$ cat src/rtl/md5_match.sv
// md5_match: tracks candidate order through the MD5 core, compares {C,D}
// against a loaded target, and queues hit indices for the host.
module md5_match #(
    parameter int PIPE_LAT   = 65,
    parameter int ID_W       = 48,
    parameter int FIFO_DEPTH = 4
) (
    input  logic            clk,
    input  logic            reset,
    input  logic            issue_in,
    input  logic [31:0]     c_in,
    input  logic [31:0]     d_in,
    input  logic            target_we,
    input  logic [63:0]     target_in,
    output logic            match_valid,
    input  logic            match_ready,
    output logic [ID_W-1:0] match_id,
    output logic            overflow,
    output logic [ID_W-1:0] checked_count,
    output logic            busy
);

    localparam int AW = $clog2(FIFO_DEPTH);
    localparam logic [AW:0]     PTR_ONE = 1;
    localparam logic [ID_W-1:0] CNT_ONE = 1;

    logic [PIPE_LAT-1:0] dly;
    logic [63:0]         target;
    logic [ID_W-1:0]     mem [FIFO_DEPTH];
    logic [AW:0]         wr_ptr;
    logic [AW:0]         rd_ptr;

    logic slot_valid;
    logic hit;
    logic full;
    logic empty;
    logic pop;
    logic push;

    // Issue flags ride alongside the core; the head lines up with c_in/d_in.
    generate
        if (PIPE_LAT == 1) begin : g_one
            always_ff @(posedge clk or posedge reset) begin
                if (reset) dly <= '0;
                else       dly <= issue_in;
            end
        end else begin : g_many
            always_ff @(posedge clk or posedge reset) begin
                if (reset) dly <= '0;
                else       dly <= {dly[PIPE_LAT-2:0], issue_in};
            end
        end
    endgenerate

    assign slot_valid = dly[PIPE_LAT-1];
    assign hit        = slot_valid && ({c_in, d_in} == target);

    assign empty = (wr_ptr == rd_ptr);
    assign full  = (wr_ptr[AW] != rd_ptr[AW]) &&
                   (wr_ptr[AW-1:0] == rd_ptr[AW-1:0]);
    assign pop   = !empty && match_ready;
    // A full FIFO still accepts a hit when the head leaves in the same cycle.
    assign push  = hit && (!full || pop);

    always_ff @(posedge clk or posedge reset) begin
        if (reset) begin
            target <= '0;
        end else if (target_we) begin
            target <= target_in;
        end
    end

    always_ff @(posedge clk or posedge reset) begin
        if (reset) begin
            checked_count <= '0;
        end else if (slot_valid) begin
            checked_count <= checked_count + CNT_ONE;
        end
    end

    always_ff @(posedge clk or posedge reset) begin
        if (reset) begin
            for (int i = 0; i < FIFO_DEPTH; i++) mem[i] <= '0;
            wr_ptr   <= '0;
            rd_ptr   <= '0;
            overflow <= 1'b0;
        end else begin
            if (push) begin
                mem[wr_ptr[AW-1:0]] <= checked_count;
                wr_ptr              <= wr_ptr + PTR_ONE;
            end
            if (pop) begin
                rd_ptr <= rd_ptr + PTR_ONE;
            end
            if (hit && !push) begin
                overflow <= 1'b1;
            end
        end
    end

    assign match_valid = !empty;
    assign match_id    = mem[rd_ptr[AW-1:0]];
    assign busy        = |dly;

endmodule

$ cat config.mk
export PLATFORM = ihp-sg13g2
export DESIGN_NAME = md5_match
export DESIGN_NICKNAME = d
export VERILOG_FILES = /design/src/rtl/md5_match.sv
export SDC_FILE = /design/constraint.sdc
export NUM_CORES = 1
export LEC_CHECK = 0
export BUFFER_PORTS_ARGS = -buffer_cell sg13g2_buf_4
export CORE_MARGIN = 17
export CORE_UTILIZATION = 25
export CTS_CLUSTER_SIZE = 7
export DETAILED_ROUTE_END_ITERATION = 8
export GPL_TIMING_DRIVEN = 1
export MAX_ROUTING_LAYER = Metal4
export SLEW_MARGIN = 10
export SYNTH_ARGS = -nofsm -noshare
export SYNTH_HDL_FRONTEND = slang
export SYNTH_SLANG_ARGS = --single-unit
$ cat constraint.sdc
create_clock -name clk -period 10.7 [get_ports clk]
set_input_delay 2.14 -clock clk [delete_from_list [all_inputs] [get_ports clk]]
set_output_delay 2.14 -clock clk [all_outputs]
set_load 0.05 [all_outputs]
==> results of run 1 <==
-- cells by family after synthesis --
group,after synthesis
buffers and inverters,107
xor gates and xnor gates,97
DFF,376
muxes,303
AOI/OAI and AO/OA,4
and+or+nand+nor,189
-- worst min-delay path by stage --
| stage | to | slack, ps | depth (start not counted) | startpoint |
|---|---|---|---|---|
| 4_1_cts | dly[31]$_DFF_PP0_ | 200 | 0 | dly[30]$_DFF_PP0_ |
| 6_report | dly[48]$_DFF_PP0_ | 200 | 0 | dly[47]$_DFF_PP0_ |
| 2_1_floorplan | dly[11]$_DFF_PP0_ | 190 | 0 | dly[10]$_DFF_PP0_ |
| 3_3_place_gp | dly[59]$_DFF_PP0_ | 190 | 0 | dly[58]$_DFF_PP0_ |
| 3_5_place_dp | dly[48]$_DFF_PP0_ | 200 | 0 | dly[47]$_DFF_PP0_ |
| 5_1_grt | dly[59]$_DFF_PP0_ | 200 | 0 | dly[58]$_DFF_PP0_ |
-- layer usage --
| layer | part of all wire, % | wire, microns | global-route usage, % | vias up |
|---|---|---|---|---|
| Metal2 | 46 | 26550 | 11.00 | 4314 |
| Metal1 | - | - | - | 4857 |
| Metal3 | 54 | 31100 | 10.44 | 22 |
| Metal4 | 0.17 | 97 | 0 | 0 |
| Metal5 | 0 | 0 | - | - |
-- through the flow --
stage / std cells / setup slack (ps) / instance area, sq um / util (%)
6_report: 1409 / 5763 / 35560 / 30.97
4_1_cts: 1409 / 5799 / 35560 / 30.97
5_1_grt: 1409 / 5533 / 35560 / 30.97
3_3_place_gp: 1343 / 5551 / 32610 / 28.40
3_5_place_dp: 1343 / 5454 / 32610 / 28.40
2_1_floorplan: 1076 / 2024 / 29220 / -
-- registers in the layout, summed over array words and instances (netlist names) --
name / count
checked_count: 48
dly: 65
mem: 192
overflow: 1
rd_ptr: 3
target: 64
wr_ptr: 3
-- worst reg2reg max path, stage delays in order, from the launching register on --
cell	delay (ps)
dfrbpq_1	200
xnor2_1	110
nand4_1	180
nor4_1	360
nand3_1	450
nor4_2	500
buf_1	240
buf_1	220
buf_1	250
buf_1	220
buf_1	200
mux2_1	190
-- final cells by class --
cell class	count	area, sq um
fill	7119	79250
sequential	376	18420
multi-input combinational	593	9820
timing repair buffer	361	4297
clock buffer	65	2948
inverter	13	70.76
clock inverter	1	7.258
-- cells in the final DEF (no fill, tap or decap), types with 7 or more instances in the layout --
cell	instances
nor4_1	21
nand2_1	20
buf_1	130
buf_4	231
mux2_1	255
inv_1	13
nor2_1	9
xnor2_1	78
nand3_1	20
mux4_1	48
and4_1	9
nand4_1	30
xor2_1	19
nor3_1	10
dfrbpq_1	376
and3_1	7
nand2b_1	44
buf_16	65
-- where the power goes --
group          switching (mW)  internal (mW)
clock                   0.440          0.882
sequential             0.0198           1.93
combinational           0.123          0.253
==> reports/metrics.cfg, run 1 <==
[timing]
drv_fanout = 0
skew_ps = 7.028
period_share_pct = 46.14
whs_ps = 199.5
period_minus_slack_ps = 4937
rsz0062_at_grt = no
setup_tns_ps = 0
fmax_mhz = 202.6
finalHoldViolCount = 0
worstMarginPinSlew_ps = 490.2
maxSlewViolCount = 0
setup_viol = 0
slew_headroom_pct = 80.45

[yosys]
ys_ff_latch = 376
synthTopCellsByArea = dfrbpq_1, mux2_1, mux4_1
synth_cell_types = 27
synth_xor_area_share_pct = 4.818
ys_dominant_reg_cell = dfrbpq_1
synth_comb_area_leader = multiplexers
synthMuxAreaShare_pct = 22.09
synth.most_common_cell = dfrbpq_1
synth_seq_area_share_pct = 63.04
postSynthAreaPerCell_sq_um = 27.16
syn_nets = 1209
yosys_warnings = 1
synth_compound_area_share_pct = 0.1242
synthDominantCellAreaShare_pct = 63.04
syn_inst = 1076
synthSimpleGateAreaFrac_pct = 6.569
yosysTopAreaCell = dfrbpq_1
synth_common_cells = dfrbpq_1, mux2_1, xnor2_1
synth_area_sq_um = 29220

[worst_setup_path]
arrival_ps = 5100
crit_buf_inv = 6
rrSetupSlack_ps = 7460
crit_cells = 12
reg2regPathDepth = 11
start_kind = input port
crit_path_frequent_cell = buf_1
endpoint = mem[186]$_DFFE_PP0P_
worst-setup-path-type = in -> reg
critPathTopFamily = simple AND/OR/NAND/NOR gates
critPathMaxFanout = 7
crit_path_end_kind = flip-flop
rr_endpoint = mem[186]$_DFFE_PP0P_
crit_required_ps = 10870
cp_slowest_stage_delay_ps = 500
crit_slowest_cell = nor4_2
r2r-start = target[27]$_DFFE_PP0P_
path_cells = buf_4 -> xnor2_1 -> nand4_1 -> nor4_1 -> nand3_1 -> nor4_2 -> buf_1 -> buf_1 -> buf_1 -> buf_1 -> buf_1 -> mux2_1
crit_path_start = d_in[27]

[place]
dp_hpwl_microns = 44190
io_buffer_count = 231
gp_congestion = 0.7587

[drt]
first_iter_violations = 271
drc = 0
viasPerCell = 6.524
first_pass_iters = 4
finalWirelength_microns = 57750
routedWlPerCell_microns = 40.99
vias = 9193
ant_nets = 0

[grt]
grt-ovfl-total = 0
grt_pass1_wl_microns = 86770
grt_max_degree = 9
antenna_found_initial = 0
grt_pass1_vias = 10973
grt.total_usage_pct = 7.408

[cts]
tritoncts = done
postCtsSetupBuffers = 0
clk_latency_ps = 290
cts_sinks = 376
clk_pin_slew_ps = 20
cts_buffers = 63
cts_max_level = 3
cts_hold_buffers = 0
cts_resized = 0
clockRootBuffer = buf_16
cts_max_path_buffers = 3

[finish]
drive_gt1_share_pct = 21.50
n_antenna_cell = 0
syn_to_final_growth_pct = 21.70
nets = 1541

[floorplanning]
taps = 0
pin_count = 232
die_w_microns = 375.9
start_util_pct = 25.45
core-area_sq_um = 114800
rows = 89
design.die.area_sq_um = 141300
die_height_microns = 375.9

[outcome]
status = complete, no violations

[pwr]
power_mw = 3.658
vdd_drop_max_uv = 2147
power_density_nw_per_um2 = 102.9
leakage_nw = 5248

[run]
maxCapViolations = 0

[min_path]
hp-class = reg -> reg

(Power assumes the default switching activity.)
==> run 2: changes to the inputs <==
Settings changed: ABC_AREA set to 1.
Clock period 10.7 ns to 4.6 ns, I/O delays scaled along.
==> reports/metrics.cfg, run 2 <==
[outcome]
status = complete, no violations

[timing]
setup_tns_ps = 0  ; unchanged
worstMarginPinSlew_ps = 555.7  ; +65.56 ps
fmax_mhz = 338.9
drv_fanout = 0  ; unchanged
rsz0062_at_grt = no
period_share_pct = 64.15
skew_ps = 10.82  ; +3.788 ps
finalHoldViolCount = 0  ; unchanged
maxSlewViolCount = 0  ; unchanged
slew_headroom_pct = 77.84  ; -2.6 points
setup_viol = 0  ; unchanged
worst_slack_ps = 1649  ; -4114 ps
period_minus_slack_ps = 2951

[worst_setup_path]
reg2regPathDepth = 14  ; +3
crit_path_end_kind = flip-flop
r2r-start = target[32]$_DFFE_PP0P_
arrival_ps = 3120  ; -1980 ps
critPathMaxFanout = 7  ; unchanged
start_kind = input port
crit_path_start = d_in[4]
worst-setup-path-type = in -> reg
crit_required_ps = 4770  ; -6100 ps

[cts]
postCtsSetupBuffers = 0  ; unchanged
cts_max_path_buffers = 3  ; unchanged
cts_hold_buffers = 0  ; unchanged
cts_max_level = 3  ; unchanged
cts_resized = 0  ; unchanged
tritoncts = done
clk_latency_ps = 290  ; about the same
clk_pin_slew_ps = 30  ; about the same
cts_sinks = 376  ; unchanged
clockRootBuffer = buf_16
cts_buffers = 63  ; unchanged

[yosys]
synthTopCellsByArea = dfrbpq_1, nand2_1, nand3_1
postSynthAreaPerCell_sq_um = 16.75  ; -38%
yosys_warnings = 1  ; unchanged
synth_seq_area_share_pct = 58.48  ; -4.6 points
ys_dominant_reg_cell = dfrbpq_1
synth_common_cells = nand2_1, dfrbpq_1, nand3_1
syn_inst = 1881  ; +75%
yosysTopAreaCell = dfrbpq_1
synth_cell_types = 30  ; +11%
ys_ff_latch = 376  ; unchanged
syn_nets = 2014  ; +67%
synth.most_common_cell = nand2_1
synthDominantCellAreaShare_pct = 58.48  ; -4.6 points
synth_area_sq_um = 31500  ; +7.8%

[pwr]
sw_frac_of_total_pct = 21.43  ; +5.5 points
power.internal_mw = 6.913  ; +130%
vdd_drop_max_uv = 7193  ; +230%
switchingPower_mw = 1.887  ; +220%
leakage_nw = 5665  ; +7.9%
p_seq_share_pct = 51.4  ; -2.0 points
p_clk_share_pct = 35.1  ; -1.2 points
power_density_nw_per_um2 = 234.4  ; +130%
power_frac_comb_pct = 13.5  ; +3.2 points

[floorplanning]
die_height_microns = 389.0  ; +3.5%
core-area_sq_um = 124500  ; +8.5%
pin_count = 232  ; unchanged
rows = 93  ; +4.5%
die_w_microns = 389.0  ; +3.5%
start_util_pct = 25.30  ; -0.15 points
design.die.area_sq_um = 151300  ; +7.1%
taps = 0  ; unchanged

[drt]
vias = 13602  ; +48%
routedWlPerCell_microns = 33.38  ; -19%
first_pass_iters = 4  ; unchanged
drc = 0  ; unchanged
ant_nets = 0  ; unchanged
first_iter_violations = 584  ; +120%
finalWirelength_microns = 74330  ; +29%
viasPerCell = 6.108  ; -6.4%

[min_path]
worstHoldStart = dly[42]$_DFF_PP0_
hp-class = reg -> reg
whs_path_depth = 0  ; unchanged

[grt]
grt_pass1_wl_microns = 111000  ; +28%
grt_max_degree = 9  ; unchanged
grt_pass1_vias = 14725  ; +34%
grt-ovfl-total = 0  ; unchanged
grt.total_usage_pct = 8.778  ; +1.4 points
antenna_found_initial = 0  ; unchanged

[finish]
fillers = 8188  ; +15%
final_cell_mix = nand2_1, dfrbpq_1, buf_4
largest_reg_flops = 192  ; unchanged
drive_gt1_share_pct = 14.14  ; -7.4 points
nets = 2359  ; +53%
syn_to_final_growth_pct = 19.28
final_common_cell = nand2_1
register_area_sq_um = 18420  ; unchanged
n_antenna_cell = 0  ; unchanged
regMostFlops = mem
reg.largest.list = mem x192, dly x65, target x64
multi_input_area_sq_um = 10750  ; +9.5%

[run]
maxCapViolations = 0  ; unchanged

[place]
post-place-ws_ps = 1330  ; -4123 ps
dp_hpwl_microns = 57530  ; +30%
io_buffer_count = 231  ; unchanged
gp_congestion = 0.7657  ; +0.92%

run 2: cell types whose count changed after synthesis, sizes merged, moves of 48 or more:
cell   change
nor2     +104
nand2    +498
mux4      -48
a22oi     +73
nand3    +194
inv       +97
mux2     -240
buf       +62
o21ai    +154
run 2: power by group through the flow:
stage | combinational, mW | sequential, mW | clock (mW)
after global placement | 1.20 | 4.56 | 0
after detailed placement | 1.21 | 4.56 | 0
after floorplan | 0.673 | 4.59 | 0
after CTS | 1.21 | 4.53 | 3.12
after global routing | 1.30 | 4.53 | 3.24
final | 1.19 | 4.53 | 3.09
run 2: logic make-up (layout without fill, tap and decap cells):
family	count (synthesis)	after routing	synth area share, %
muxes	15	15	0.8640
xor gates and xnor gates	49	49	2.258
buffers and inverters	266	612	7.402
AOI/OAI and AO/OA	244	244	7.451
DFF	376	376	58.48
and+or+nand+nor	931	931	23.55
run 2: worst paths after layout:
kind                                         to  slack (ps)
max in group asynchronous  mem[124]$_DFFE_PP0P_        2530
min                           dly[43]$_DFF_PP0_         190
max                          mem[3]$_DFFE_PP0P_        1650
min reg2reg                   dly[43]$_DFF_PP0_         190
max reg2reg                  mem[3]$_DFFE_PP0P_        2150
min in group asynchronous  mem[120]$_DFFE_PP0P_         940
run 2: per-stage QoR:
step	utilization, %	instance area, sq um	hold WS, ps	total power [mW]	std cells
2_1_floorplan	-	31500	191.2	5.262	1881
3_3_place_gp	27.80	34620	195.2	5.764	2161
3_5_place_dp	27.80	34620	196.4	5.766	2161
4_1_cts	30.17	37570	179.8	8.852	2227
5_1_grt	30.17	37570	180.9	9.073	2227
6_report	30.17	37570	192.1	8.807	2227
run 2: area by class of cell:
type | count | share of cell area (%)
flip-flops and latches | 376 | 49.02
multi-input cells | 1239 | 28.61
repair buffers | 436 | 12.89
clock buffers | 65 | 7.847
inverters | 110 | 1.608
clock inverters | 1 | 0.01932
run 2: routing by layer:
metal / wire, microns / up-vias / track usage [%]
Metal1: - / 7139 / -
Metal4: 822 / 0 / 0.02485
Metal2: 35410 / 6294 / 13.69
Metal3: 38090 / 169 / 11.84
Metal5: 0 / - / -
run 2: worst max-delay path: stages:
cell     delay, ps
buf_4           70
inv_1           30
nand2_1         30
nand2_1         50
nor3_1         120
nand4_1        140
nor2_1         120
nand3_1        220
nor3_1         500
buf_1          260
buf_1          170
buf_1          170
buf_1          180
nand3_1        100
nand2_1         50
